**config.mk**
```make
export PLATFORM = asap7
export DESIGN_NAME = ipdbg_escape_stage
export DESIGN_NICKNAME = d
export VERILOG_FILES = /design/src/rtl/ipdbg_pkg.sv /design/src/rtl/ipdbg_up_escaper.sv /design/src/rtl/ipdbg_escape_stage.sv
export SDC_FILE = /design/constraint.sdc
export NUM_CORES = 1
export LEC_CHECK = 0
export ABC_AREA = 1
export BUFFER_PORTS_ARGS = -buffer_cell BUFx4_ASAP7_75t_R
export CAP_MARGIN = 10
export CORE_MARGIN = 1
export CORE_UTILIZATION = 27
export CORNER = BC
export CTS_CLUSTER_SIZE = 16
export DETAILED_ROUTE_END_ITERATION = 6
export SLEW_MARGIN = 40
export SYNTH_ARGS = -nofsm -noshare
export SYNTH_HDL_FRONTEND = slang
export SYNTH_SLANG_ARGS = --single-unit
```
**constraint.sdc**
```tcl
# times in ps, capacitances in fF
create_clock -name clk -period 530 [get_ports clk]
set_clock_uncertainty 10 [all_clocks]
set_input_delay 53 -clock clk [delete_from_list [all_inputs] [get_ports clk]]
set_output_delay 53 -clock clk [all_outputs]
set_load 1 [all_outputs]
```
**src/rtl/ipdbg_pkg.sv**
```systemverilog
`default_nettype none
// =============================================================================
// Module : ipdbg_pkg
// Brief  : Shared symbols, FSM state types and channel IDs for the IPDBG
//          escape stage.
// Rev    : 1.0  initial release
// =============================================================================
package ipdbg_pkg;

  localparam logic [7:0] c_esc_symbol = 8'h55;
  localparam logic [7:0] c_rst_symbol = 8'hEE;

  // Function channel IDs on the JTAG hub
  localparam logic [3:0] c_chan_la     = 4'hC;
  localparam logic [3:0] c_chan_ioview = 4'hA;
  localparam logic [3:0] c_chan_gdb    = 4'h9;
  localparam logic [3:0] c_chan_wfg    = 4'hB;

  typedef enum logic [0:0] {
    DN_NORMAL  = 1'b0,
    DN_ESCAPED = 1'b1
  } dn_state_t;

  typedef enum logic [1:0] {
    UP_IDLE = 2'd0,
    UP_ESC  = 2'd1,
    UP_DATA = 2'd2
  } up_state_t;

  function automatic logic is_ctrl_symbol(input logic [7:0] b,
                                          input logic [7:0] esc,
                                          input logic [7:0] rst);
    return (b == esc) || (b == rst);
  endfunction

endpackage
`default_nettype wire

```
**src/rtl/ipdbg_up_escaper.sv**
```systemverilog
`default_nettype none
// =============================================================================
// Module : ipdbg_up_escaper
// Brief  : Upstream escape inserter; prefixes colliding function bytes with
//          the escape symbol before they reach the hub.
// Rev    : 1.0  initial release
// =============================================================================
module ipdbg_up_escaper
  import ipdbg_pkg::*;
#(
  parameter logic [7:0] ESC_SYMBOL = c_esc_symbol,
  parameter logic [7:0] RST_SYMBOL = c_rst_symbol
) (
  input  logic       clk,
  input  logic       rst,
  input  logic       ce,
  input  logic       func_rst,
  input  logic       flush,
  input  logic [7:0] up_data_in,
  input  logic       up_valid_in,
  output logic       up_ready_out,
  output logic [7:0] up_data_out,
  output logic       up_valid_out,
  input  logic       up_ready_in
);

  up_state_t  r_state, w_state_nxt;
  logic [7:0] r_data, w_data_nxt;
  logic [7:0] r_hold, w_hold_nxt;
  logic       r_valid, w_valid_nxt;
  logic       w_accept;

  assign up_ready_out = (r_state != UP_ESC) && (!r_valid || up_ready_in) && !func_rst;
  assign w_accept     = up_valid_in && up_ready_out;
  assign up_data_out  = r_data;
  assign up_valid_out = r_valid;

  always_ff @(posedge clk or negedge rst) begin
    if (!rst) begin
      r_state <= UP_IDLE;
      r_data  <= 8'h00;
      r_hold  <= 8'h00;
      r_valid <= 1'b0;
    end else if (ce) begin
      r_state <= w_state_nxt;
      r_data  <= w_data_nxt;
      r_hold  <= w_hold_nxt;
      r_valid <= w_valid_nxt;
    end
  end

  always_comb begin
    w_state_nxt = r_state;
    w_data_nxt  = r_data;
    w_hold_nxt  = r_hold;
    w_valid_nxt = r_valid;
    if (flush) begin
      // Drops any half-sent escape pair together with the accepted byte
      w_state_nxt = UP_IDLE;
      w_data_nxt  = 8'h00;
      w_valid_nxt = 1'b0;
    end else begin
      case (r_state)
        UP_ESC: begin
          if (up_ready_in) begin
            w_data_nxt  = r_hold;
            w_state_nxt = UP_DATA;
          end
        end
        default: begin
          if (r_valid && up_ready_in) begin
            w_valid_nxt = 1'b0;
            w_state_nxt = UP_IDLE;
          end
          if (w_accept) begin
            w_valid_nxt = 1'b1;
            if (is_ctrl_symbol(up_data_in, ESC_SYMBOL, RST_SYMBOL)) begin
              w_data_nxt  = ESC_SYMBOL;
              w_hold_nxt  = up_data_in;
              w_state_nxt = UP_ESC;
            end else begin
              w_data_nxt  = up_data_in;
              w_state_nxt = UP_IDLE;
            end
          end
        end
      endcase
    end
  end

endmodule
`default_nettype wire

```
**src/rtl/ipdbg_escape_stage.sv**
```systemverilog
`default_nettype none
// =============================================================================
// Module : ipdbg_escape_stage
// Brief  : Per-function hub stage: unescapes downstream bytes, turns the reset
//          symbol into a func_rst pulse, escapes upstream bytes.
// Config : IPDBG_UP_ESCAPE_EN enables upstream escape insertion
// Rev    : 1.0  initial release
// =============================================================================
module ipdbg_escape_stage
  import ipdbg_pkg::*;
#(
  parameter logic [7:0]  ESC_SYMBOL      = c_esc_symbol,
  parameter logic [7:0]  RST_SYMBOL      = c_rst_symbol,
  parameter int unsigned RESET_PULSE_LEN = 4
) (
  input  logic       clk,
  input  logic       rst,
  input  logic       ce,
  input  logic [7:0] dn_data_in,
  input  logic       dn_valid_in,
  output logic       dn_ready_out,
  output logic [7:0] dn_data_out,
  output logic       dn_valid_out,
  input  logic       dn_ready_in,
  input  logic [7:0] up_data_in,
  input  logic       up_valid_in,
  output logic       up_ready_out,
  output logic [7:0] up_data_out,
  output logic       up_valid_out,
  input  logic       up_ready_in,
  output logic       func_rst
);

  dn_state_t  r_dn_state, w_dn_state_nxt;
  logic [7:0] r_dn_data, w_dn_data_nxt;
  logic       r_dn_valid, w_dn_valid_nxt;
  logic [7:0] r_rst_cnt, w_rst_cnt_nxt;
  logic       w_dn_accept;
  logic       w_rst_seen;
  logic       w_up_flush;

  assign func_rst     = (r_rst_cnt != 8'd0);
  assign dn_ready_out = (!r_dn_valid || dn_ready_in) && !func_rst;
  assign w_dn_accept  = dn_valid_in && dn_ready_out;
  assign dn_data_out  = r_dn_data;
  assign dn_valid_out = r_dn_valid;
  // A reset symbol beats an upstream byte accepted on the same edge
  assign w_up_flush   = func_rst || w_rst_seen;

  always_ff @(posedge clk or negedge rst) begin
    if (!rst) begin
      r_dn_state <= DN_NORMAL;
      r_dn_data  <= 8'h00;
      r_dn_valid <= 1'b0;
      r_rst_cnt  <= 8'd0;
    end else if (ce) begin
      r_dn_state <= w_dn_state_nxt;
      r_dn_data  <= w_dn_data_nxt;
      r_dn_valid <= w_dn_valid_nxt;
      r_rst_cnt  <= w_rst_cnt_nxt;
    end
  end

  always_comb begin
    w_dn_state_nxt = r_dn_state;
    w_dn_data_nxt  = r_dn_data;
    w_dn_valid_nxt = r_dn_valid;
    w_rst_cnt_nxt  = r_rst_cnt;
    w_rst_seen     = 1'b0;
    if (func_rst) begin
      w_rst_cnt_nxt  = r_rst_cnt - 8'd1;
      w_dn_state_nxt = DN_NORMAL;
      w_dn_data_nxt  = 8'h00;
      w_dn_valid_nxt = 1'b0;
    end else begin
      if (r_dn_valid && dn_ready_in) begin
        w_dn_valid_nxt = 1'b0;
      end
      if (w_dn_accept) begin
        if (r_dn_state == DN_ESCAPED) begin
          w_dn_data_nxt  = dn_data_in;
          w_dn_valid_nxt = 1'b1;
          w_dn_state_nxt = DN_NORMAL;
        end else if (dn_data_in == ESC_SYMBOL) begin
          w_dn_state_nxt = DN_ESCAPED;
        end else if (dn_data_in == RST_SYMBOL) begin
          w_rst_seen     = 1'b1;
          w_rst_cnt_nxt  = 8'(RESET_PULSE_LEN);
          w_dn_valid_nxt = 1'b0;
        end else begin
          w_dn_data_nxt  = dn_data_in;
          w_dn_valid_nxt = 1'b1;
        end
      end
    end
  end

`ifdef IPDBG_UP_ESCAPE_EN
  ipdbg_up_escaper #(
    .ESC_SYMBOL (ESC_SYMBOL),
    .RST_SYMBOL (RST_SYMBOL)
  ) u_up_escaper (
    .clk          (clk),
    .rst          (rst),
    .ce           (ce),
    .func_rst     (func_rst),
    .flush        (w_up_flush),
    .up_data_in   (up_data_in),
    .up_valid_in  (up_valid_in),
    .up_ready_out (up_ready_out),
    .up_data_out  (up_data_out),
    .up_valid_out (up_valid_out),
    .up_ready_in  (up_ready_in)
  );
`else
  logic [7:0] r_up_data;
  logic       r_up_valid;

  assign up_ready_out = (!r_up_valid || up_ready_in) && !func_rst;
  assign up_data_out  = r_up_data;
  assign up_valid_out = r_up_valid;

  always_ff @(posedge clk or negedge rst) begin
    if (!rst) begin
      r_up_data  <= 8'h00;
      r_up_valid <= 1'b0;
    end else if (ce) begin
      if (w_up_flush) begin
        r_up_data  <= 8'h00;
        r_up_valid <= 1'b0;
      end else if (up_valid_in && up_ready_out) begin
        r_up_data  <= up_data_in;
        r_up_valid <= 1'b1;
      end else if (up_ready_in) begin
        r_up_valid <= 1'b0;
      end
    end
  end
`endif

endmodule
`default_nettype wire

```
==> results of run 1 <==
-- layout by cell type, fill, tap and decap left out --
master,instances
AND2x2,7
AND3x1,2
AO21x1,14
AOI21x1,7
BUFx12,1
BUFx2,3
BUFx4,43
DFFASRHQNx1,27
INVx1,38
NAND2x1,38
NAND2x2,3
NAND3x1,2
NOR2x1,29
NOR2x2,3
NOR3x1,1
OA21x2,3
OAI21x1,14
OR2x2,1
OR4x1,4
TIEHIx1,27
XOR2x2,1
-- metal layers --
layer,GRT usage (%),vias up
M1,-,715
M5,1.22,0
M6,0,0
M7,0,-
M2,9.63,911
M3,7.65,80
M4,2.04,24
-- worst max-delay path: cells and delay by family, from the launching register on --
| family | cells | cell delay [ps] |
|---|---|---|
| DFF | 1 | 57 |
| and+or+nand+nor | 6 | 190 |
| AOI/OAI and AO/OA | 2 | 33 |
-- cell usage after synthesis, drive strengths merged --
| cell | number |
|---|---|
| NAND2 | 41 |
| INV | 38 |
| NOR2 | 32 |
| DFFASRHQN | 27 |
| AO21 | 14 |
| OAI21 | 14 |
| AND2 | 7 |
| AOI21 | 7 |
| BUF | 4 |
| OR4 | 4 |
| OA21 | 3 |
| AND3 | 2 |
| NAND3 | 2 |
| NOR3 | 1 |
| OR2 | 1 |
| TIEHI | 1 |
| XOR2 | 1 |
-- sequential cells by signal (all words and copies together) (netlist names) --
register / count
up_data_out: 8
up_valid_out: 1
r_dn_state: 1
dn_data_out: 8
dn_valid_out: 1
r_rst_cnt: 8
-- report_power, final --
part / switching, mW / leakage (nW) / total [mW] / internal (mW)
combinational: 0.0867 / 13.3 / 0.152 / 0.0656
clock: 0.0241 / 0.359 / 0.0448 / 0.0207
sequential: 0.0178 / 2.81 / 0.101 / 0.0831
total: 0.129 / 16.4 / 0.298 / 0.169
-- kinds of logic (layout without fill, tap and decap cells) --
| kind of cell | Yosys count | after routing | share of synthesized area [%] |
|---|---|---|---|
| xor gates and xnor gates | 1 | 1 | 0.641 |
| AOI/OAI and AO/OA | 38 | 38 | 15.9 |
| and+or+nand+nor | 90 | 90 | 34.0 |
| buffers and inverters | 42 | 85 | 8.34 |
| other | 1 | 27 | 0.175 |
| DFF | 27 | 27 | 40.9 |
-- worst min path at each step --
stage	to	cells past startpoint	slack, ps
final	r_rst_cnt[7]$_DFFE_PN0P_	1	9
after global routing	r_rst_cnt[7]$_DFFE_PN0P_	1	6
after CTS	r_rst_cnt[7]$_DFFE_PN0P_	1	8
after detailed placement	up_data_out[6]$_DFFE_PN0P_	3	40
after global placement	r_rst_cnt[7]$_DFFE_PN0P_	2	40
after floorplan	dn_data_out[0]$_DFFE_PN0P_	0	26
-- through the flow --
stage | setup slack (ps) | utilization, %
6_report | 228 | 36.1
5_1_grt | 215 | 36.1
4_1_cts | 232 | 36.1
3_5_place_dp | 233 | 35.6
3_3_place_gp | 240 | 35.6
2_1_floorplan | 305 | -
-- cell type report --
| type | instances | area [µm²] |
|---|---|---|
| Clock buffer | 4 | 0.452 |
| Timing Repair Buffer | 43 | 4.39 |
| Sequential cell | 27 | 10.2 |
| Inverter | 38 | 1.66 |
| Fill cell | 464 | 57.7 |
| Tap cell | 70 | 2.04 |
| Multi-Input combinational cell | 129 | 12.6 |
| Tie cell | 27 | 1.18 |
==> flow_summary_export.csv, run 1 <==
group,metric,value,unit
outcome,outcome,"finished, final reports clean",
power,ir_worst_vdd,1740,µV
setup_path,worstPathMaxFanout,17,
setup_path,r2r-start,"r_rst_cnt[2]$_DFFE_PN0P_",
clock_tree,cts_setup_buffers,0,
route,topRoutingLayerUsed,"M5",
sta,tightest_slew,101,ps
sta,tns,0,ps
worst_hold_path,worstHoldPathType,"input port to async pin",
sta,rsz0062_at_grt,"false",
die,dieWidth,11.6,µm
grt,grt_pass1_vias,1700,
final_layout,n_antenna_cell,0,
final_layout,area_growth,30.4,%
sta,finalCritPeriodShare,57.1,%
place,hpwl,358,µm
sta,fmax,3.31,GHz
sta,drv_slew,0,
clock_tree,clkSlewWorstSetupHoldPaths,34,ps
grt,grt.total_usage,4.17,%
job,cap_violations,0,
grt,grt_pass1_wl,742,µm
place,place_area,32.1,µm²
die,core_area,90.3,µm²
route,drt-initial-drc-count,45,
synthesis,synth_area_leaders,"DFFASRHQNx1 (41%), NAND2x1 (13%), NOR2x1 (10%), INVx1 (6.6%), OAI21x1 (6.5%)",
setup_path,cp_data_required_time,555,ps
route,wl,444,µm
route,m4_length,41,µm
setup_path,r2r-end,"up_data_out[2]$_DFFE_PN0P_",
clock_tree,postCtsResizedCells,0,
clock_tree,cts_buffers,3,
sta,finalHoldViolations,0,
setup_path,crit_path_end,"up_data_out[2]$_DFFE_PN0P_",
sta,relSlewSlack,68.5,%
setup_path,critPathLaunchType,"register",
synthesis,synth_cells,199,
clock_tree,cts.sink_count,27,
clock_tree,max-clock-path-buffers,2,
setup_path,crit_chain,"NAND2x1, NOR2x2, NAND2x2, OAI21x1, NOR2x1, NOR2x2, NAND2x1, OAI21x1",
synthesis,synth_top_area_cell,"DFFASRHQNx1",
route,via_per_inst,5.12,
setup_path,end_kind,"register",
final_layout,nets,292,
place,dp_cells,334,
synthesis,synth_cell_types,22,
setup_path,cp_slowest_cell,"DFFASRHQNx1",
sta,min_period,302,ps
setup_path,worst_path_largest_cell_delay,57,ps
die,ios,44,
route,wl_per_cell,1.31,µm
clock_tree,cts-root-buf,"BUFx2",
route,vias,1730,
power,p_leak,16.4,nW
final_layout,drive_above_1_share,24.3,%
die,fp.dieH,11.6,µm
route,drc_errors,0,
place,gp_congestion,0.529,
grt,overflow,0,
setup_path,crit_arrival,327,ps
synthesis,synth_top_area_share,40.9,%
final_layout,final_area,32.6,µm²
die,die-area,135,µm²
sta,hold_ws,8.74,ps
clock_tree,hold_buffers,0,
route,wirelength_m2,187,µm
route,final_antenna_net_count,0,
clock_tree,worstSkewPairLatency,38,ps
setup_path,critPathKind,"register to register",
setup_path,crit_start,"r_rst_cnt[2]$_DFFE_PN0P_",
synthesis,ys_seq_area_share,40.9,%
route,wl_m3,194,µm
die,initial_core_util,27.7,%
synthesis,synthesis.area,25.0,µm²
synthesis,syn_avg_cell_area,0.126,µm²
setup_path,reg2reg_depth,8,
grt,grt_max_degree,28,
power,p_total,298,µW
clock_tree,cts-htree-levels,1,
place,port_buffers,43,
power,pwr_density_cell,9140,nW/µm²
final_layout,fin_cells,338,
setup_path,r2r_slack,228,ps
sta,setup_violations,0,
clock_tree,cts_tree,"built",
die,num_rows,35,
synthesis,ys_ff_latch,27,
synthesis,yosysWarnings,1,
route,firstDrtPassIters,3,
Note: power is estimated with default switching activity, not from simulation.
==> inputs of run 2 (changes only) <==
ABC_AREA = 0   (was 1)
clock period = 320 ps   (was 530 ps; I/O delays follow)
==> run 2 against run 1 <==
  * Final area fell by 13%
  * Setup slack got worse by 160 ps
  * Critical path type is now register to output pin
  * Synthesized cell count fell by 26%
  * Final cell count fell by 16%
  * Total power fell by 18%
  * Clock power rose by 27%
  * Combinational power fell by 58%
  * Non-clock buffer count rose by 4
  * Sequential cell count did not move
==> flow_summary_export.csv, run 2 <==
group,metric,value,unit
synthesis,ys_ff_latch,27,
place,gp_congestion,0.504,
clock_tree,postCtsResizedCells,0,
synthesis,yosys.area_share.simple,22.3,%
power,clkPwrFrac,23.2,%
setup_path,worstPathMaxFanout,15,
route,via_per_inst,5.52,
power,swShare,36.3,%
power,p_leak,14.8,nW
final_layout,area_growth,36.2,%
synthesis,synthFlopType,"DFFASRHQNx1",
route,drc_errors,0,
place,hpwl,333,µm
job,cap_violations,0,
final_layout,n_antenna_cell,0,
setup_path,critPathLaunchType,"register",
synthesis,synth_comb_area_leader,"simple AND/OR/NAND/NOR gates",
sta,finalCritPeriodShare,78.0,%
worst_hold_path,worstHoldPathType,"input port to async pin",
synthesis,async_reset_ff_share,100,%
power,p_sw,89.2,µW
synthesis,synthMostInstantiatedCell,"DFFASRHQNx1",
setup_path,r2r_slack,81,ps
die,dieWidth,10.8,µm
sta,finalHoldViolations,0,
setup_path,end_kind,"output pin",
route,vias,1561,
setup_path,critPathKind,"register to output pin",
power,p_int,157,µW
synthesis,synth_cell_types,29,
sta,tns,0,ps
route,wl,419,µm
clock_tree,cts-root-buf,"BUFx2",
clock_tree,cts-htree-levels,1,
synthesis,synth_xor_area_share,0.771,%
route,firstDrtPassIters,2,
sta,min_period,250,ps
synthesis,synth_top_area_share,49.2,%
sta,setup_violations,0,
synthesis,synth_fa_ha_area_share,0,%
grt,overflow,0,
clock_tree,clkSlewWorstSetupHoldPaths,37,ps
final_layout,drive_above_1_share,34.2,%
power,pwr_density_cell,8680,nW/µm²
route,drt-initial-drc-count,28,
synthesis,synth_area_leaders,"DFFASRHQNx1 (49%), AO21x1 (8.0%), AND3x1 (6.7%), INVx1 (5.5%), AND4x1 (4.9%)",
die,num_rows,32,
clock_tree,cts_buffers,3,
grt,grt_pass1_vias,1559,
grt,grt_max_degree,19,
clock_tree,cts_setup_buffers,0,
setup_path,cp_slowest_cell,"DFFASRHQNx1",
die,die-area,116,µm²
clock_tree,max-clock-path-buffers,2,
die,ios,44,
sta,rsz0062_at_grt,"false",
clock_tree,worstSkewPairLatency,39,ps
final_layout,final_common_cell,"BUFx4",
sta,fmax,4.00,GHz
power,ir_worst_vdd,2140,µV
clock_tree,cts.sink_count,27,
grt,grt.total_usage,4.70,%
clock_tree,cts_tree,"built",
setup_path,cp_data_required_time,278,ps
die,fp.dieH,10.8,µm
sta,relSlewSlack,74.0,%
route,final_antenna_net_count,0,
route,wl_per_cell,1.48,µm
die,core_area,75.6,µm²
synthesis,synth_top_area_cell,"DFFASRHQNx1",
power,combPwrFrac,25.8,%
synthesis,yosysWarnings,1,
synthesis,synth_cells,147,
synthesis,synthesis.area,20.8,µm²
final_layout,layout_common_cells,"BUFx4 (43), DFFASRHQNx1 (27), TIEHIx1 (27)",
sta,drv_slew,0,
setup_path,worst_path_largest_cell_delay,63,ps
final_layout,final_area,28.3,µm²
place,port_buffers,43,
die,initial_core_util,27.5,%
synthesis,synth_compound_area_share,19.3,%
setup_path,r2r-start,"r_rst_cnt[0]$_DFFE_PN0P_",
sta,tightest_slew,83.1,ps
power,seqPwrFrac,51.0,%
setup_path,crit_chain,"AND4x2, AND2x4, OA21x2, BUFx4",
place,place_area,27.7,µm²
final_layout,nets,243,
synthesis,ys_seq_area_share,49.2,%
setup_path,crit_arrival,208,ps
synthesis,yosys-top-cells-count,"DFFASRHQNx1 (27), INVx1 (26), AO21x1 (19)",
grt,grt_pass1_wl,696,µm
synthesis,syn_avg_cell_area,0.142,µm²
setup_path,crit_start,"r_rst_cnt[0]$_DFFE_PN0P_",
outcome,outcome,"finished, final reports clean",
run 2: cell types whose count changed after synthesis, moves of 10 or more:
cell / delta
AND4x1: +10
OAI21x1: -11
AND3x1: +14
NOR2x1: -27
NAND2x1: -34
INVx1: -12
run 2: cell families (layout without fill, tap and decap cells):
logic type,count (synthesis),count (layout)
simple gates,48,48
flops,27,27
other cells,1,27
buf+inv,32,78
compound gates,38,38
xor+xnor,1,1
run 2: per-stage QoR:
stage | hold slack [ps] | instances | utilization [%] | worst slack [ps] | power [mW]
4_1_cts | 0.361 | 283 | 37.5 | 71.0 | 0.247
3_5_place_dp | 29.6 | 275 | 36.7 | 87.7 | 0.191
2_1_floorplan | 5.10 | 173 | - | 104 | 0.173
5_1_grt | 0.532 | 283 | 37.5 | 63.9 | 0.255
6_report | 0.314 | 283 | 37.5 | 70.3 | 0.246
3_3_place_gp | 30.4 | 275 | 36.7 | 90.1 | 0.191
run 2: worst max-delay path, delay by kind of cell (launching register included):
kind                   cells  cell delay [ps]
AND/OR/NAND/NOR            2               67
flip-flops                 1               63
AO/OA/AOI/OAI              1               19
buffers and inverters      1               17
run 2: power by group through the flow:
stage               Clock, mW  Combinational, mW  Sequential, mW
detailed placement          0             0.0627           0.128
CTS                    0.0579             0.0636           0.126
floorplan                   0             0.0465           0.126
global route           0.0608             0.0669           0.127
global placement            0             0.0621           0.128
finish                 0.0571             0.0633           0.125
run 2: layout make-up:
type / count / area, µm²
fill: 406 / 47.3
timing repair buffer: 47 / 4.68
inverter: 27 / 1.25
clock buffer: 3 / 0.219
tap: 64 / 1.87
multi-input combinational: 87 / 8.81
clock inverter: 1 / 0.0875
tie: 27 / 1.18
sequential: 27 / 10.2
run 2: what timing repair did:
action                                  4_1_cts  5_1_grt
endpoints found under the setup margin        0        0
hold buffers                                  4        0
endpoints found under the hold margin        28        0
run 2: worst paths after layout:
| check | end | cells past startpoint |
|---|---|---|
| min in group clk | up_data_out[6]$_DFFE_PN0P_ | 3 |
| hold / removal | dn_data_out[5]$_DFFE_PN0P_ | 3 |
| hold reg to reg | r_dn_state$_DFFE_PN0P_ | 1 |
| setup / recovery | dn_ready_out | 4 |
| max in group asynchronous | r_rst_cnt[2]$_DFFE_PN0P_ | 4 |
| setup reg to reg | r_rst_cnt[2]$_DFFE_PN0P_ | 5 |
run 2: metal layers:
metal / wire (µm) / vias to the layer above / part of all wire (%) / global-route usage, %
M7: 0 / - / 0 / 0
M6: 0 / 0 / 0 / 0
M5: 28 / 0 / 6.7 / 1.78
M4: 36 / 34 / 8.6 / 1.82
M3: 193 / 78 / 46 / 8.83
M2: 161 / 832 / 38 / 10.7
M1: - / 617 / - / -
==> inputs of run 3 (changes only) <==
clock period = 260 ps   (was 320 ps; I/O delays follow)
==> run 3 against run 2 <==
  * Combinational power up 32%
  * Final area up 2.6%
  * Sequential power up 22%
  * Sequential share of layout area down 0.92 points
  * Count of clock-buffer cells in the layout unchanged
  * Non-clock buffer count up 10
  * Setup slack worse by 41 ps
  * Die area unchanged
  * Core utilization up 0.98 points
  * Total power up 25%
  * Critical path type unchanged
  * Largest cell class unchanged
==> flow_summary_export.csv, run 3 (synthesized netlist as in run 2, its figures left out) <==
group,metric,value,unit
outcome,outcome,"finished, final reports clean",
clock_tree,cts_tree,"built",
die,fp.dieH,10.8,µm
grt,top_usage_layer,"M2",
final_layout,n_antenna_cell,0,
die,die-area,116,µm²
sta,tns,0,ps
sta,fin_ws,29.1,ps
clock_tree,max-clock-path-buffers,2,
final_layout,fillers,409,
place,gp_congestion,0.519,
power,ir_worst_vdd,2540,µV
power,pwr_density_cell,10600,nW/µm²
clock_tree,cts_buffers,3,
setup_path,critPathLaunchType,"register",
grt,grtUsagem4,1.46,%
sta,drv_slew,0,
power,p_leak,15.3,nW
clock_tree,worstSkewPairLatency,41,ps
final_layout,drive_above_1_share,37.1,%
route,via_per_inst,5.51,
sta,fmax,4.33,GHz
clock_tree,cts-htree-levels,1,
die,dieWidth,10.8,µm
route,wl_per_cell,1.42,µm
grt,m2_usage,9.96,%
route,wirelength_m2,155,µm
worst_hold_path,worstHoldPathType,"input port to register",
clock_tree,postCtsResizedCells,0,
clock_tree,hold_buffers,11,
die,initial_core_util,27.5,%
final_layout,layout_common_cells,"BUFx4 (43), DFFASRHQNx1 (27), TIEHIx1 (27)",
route,firstDrtPassIters,4,
sta,min_period,231,ps
final_layout,final_common_cell,"BUFx4",
sta,finalCritPeriodShare,88.8,%
setup_path,cp_data_required_time,224,ps
route,vias,1615,
grt,overflow,0,
place,port_buffers,43,
setup_path,end_kind,"output pin",
place,preCtsSetupSlack,38.1,ps
die,ios,44,
route,wl_m3,203,µm
clock_tree,cts_setup_buffers,0,
grt,grt_pass1_wl,666,µm
sta,hold_ws,1.40,ps
route,wl,417,µm
route,drc_errors,0,
final_layout,nets,253,
sta,rsz0062_at_grt,"false",
power,p_total,307,µW
clock_tree,clkSlewWorstSetupHoldPaths,34,ps
sta,finalHoldViolations,0,
route,drt-initial-drc-count,36,
job,cap_violations,0,
final_layout,area_growth,39.7,%
grt,m3_usage,8.67,%
route,final_antenna_net_count,0,
sta,tightest_slew,86.0,ps
place,hpwl,330,µm
sta,setup_violations,0,
grt,grt_max_degree,28,
clock_tree,cts-root-buf,"BUFx2",
die,num_rows,32,
clock_tree,cts.sink_count,27,
setup_path,worstPathMaxFanout,15,
route,m4_length,30,µm
die,core_area,75.6,µm²
sta,relSlewSlack,73.1,%
grt,grt.total_usage,4.52,%
grt,grt_pass1_vias,1566,
setup_path,critPathKind,"register to output pin",
setup_path,crit_arrival,195,ps
-- run 3: changes by cell type in the layout (fill, tap and decap cells not counted), sizes merged --
cell	previous run	this run
BUF	50	60
-- run 3: path summary, 6_finish.rpt --
check	slack, ps	end	depth (start not counted)	from
min reg2reg	30	r_dn_state$_DFFE_PN0P_	1	r_dn_state$_DFFE_PN0P_
max	29	dn_ready_out	4	r_rst_cnt[1]$_DFFE_PN0P_
max in group asynchronous	206	dn_data_out[7]$_DFFE_PN0P_	3	rst
min in group asynchronous	9	r_rst_cnt[6]$_DFFE_PN0P_	3	rst
min	1	dn_data_out[5]$_DFFE_PN0P_	3	dn_data_in[5]
max reg2reg	36	r_rst_cnt[2]$_DFFE_PN0P_	5	r_rst_cnt[1]$_DFFE_PN0P_
-- run 3: layer usage --
metal / part of all wire [%] / vias up
M4: 7.2 / 34
M5: 6.7 / 0
M6: 0 / 0
M3: 49 / 80
M7: 0 / -
M1: - / 637
M2: 37 / 864
-- run 3: cell type report --
| cell class | instances | area, µm² | area share, % |
|---|---|---|---|
| tap | 64 | 1.87 | 6.42 |
| tie | 27 | 1.18 | 4.06 |
| clock inverter | 1 | 0.0875 | 0.301 |
| sequential | 27 | 10.2 | 35.2 |
| timing repair buffer | 57 | 5.42 | 18.7 |
| inverter | 27 | 1.25 | 4.31 |
| multi-input combinational | 87 | 8.81 | 30.3 |
| clock buffer | 3 | 0.219 | 0.752 |
-- run 3: worst max-delay path: stages (launching register included) --
cell and delay (ps):
DFFASRHQNx1 55, AND4x2 37, AND2x4 27, OA21x2 19, BUFx4 17
-- run 3: per-stage QoR --
| step | area, µm² | cells | utilization, % |
|---|---|---|---|
| global placement | 27.8 | 276 | 36.8 |
| CTS | 28.9 | 291 | 38.3 |
| detailed placement | 27.8 | 276 | 36.8 |
| finish | 29.1 | 293 | 38.5 |
| global route | 29.1 | 293 | 38.5 |
| floorplan | 21.9 | 173 | - |
-- run 3: power by group --
group | switching (mW) | leakage (nW) | total, mW | internal (mW)
clock | 0.0516 | 0.196 | 0.0703 | 0.0187
sequential | 0.0220 | 2.85 | 0.153 | 0.131
combinational | 0.0374 | 12.2 | 0.0837 | 0.0463
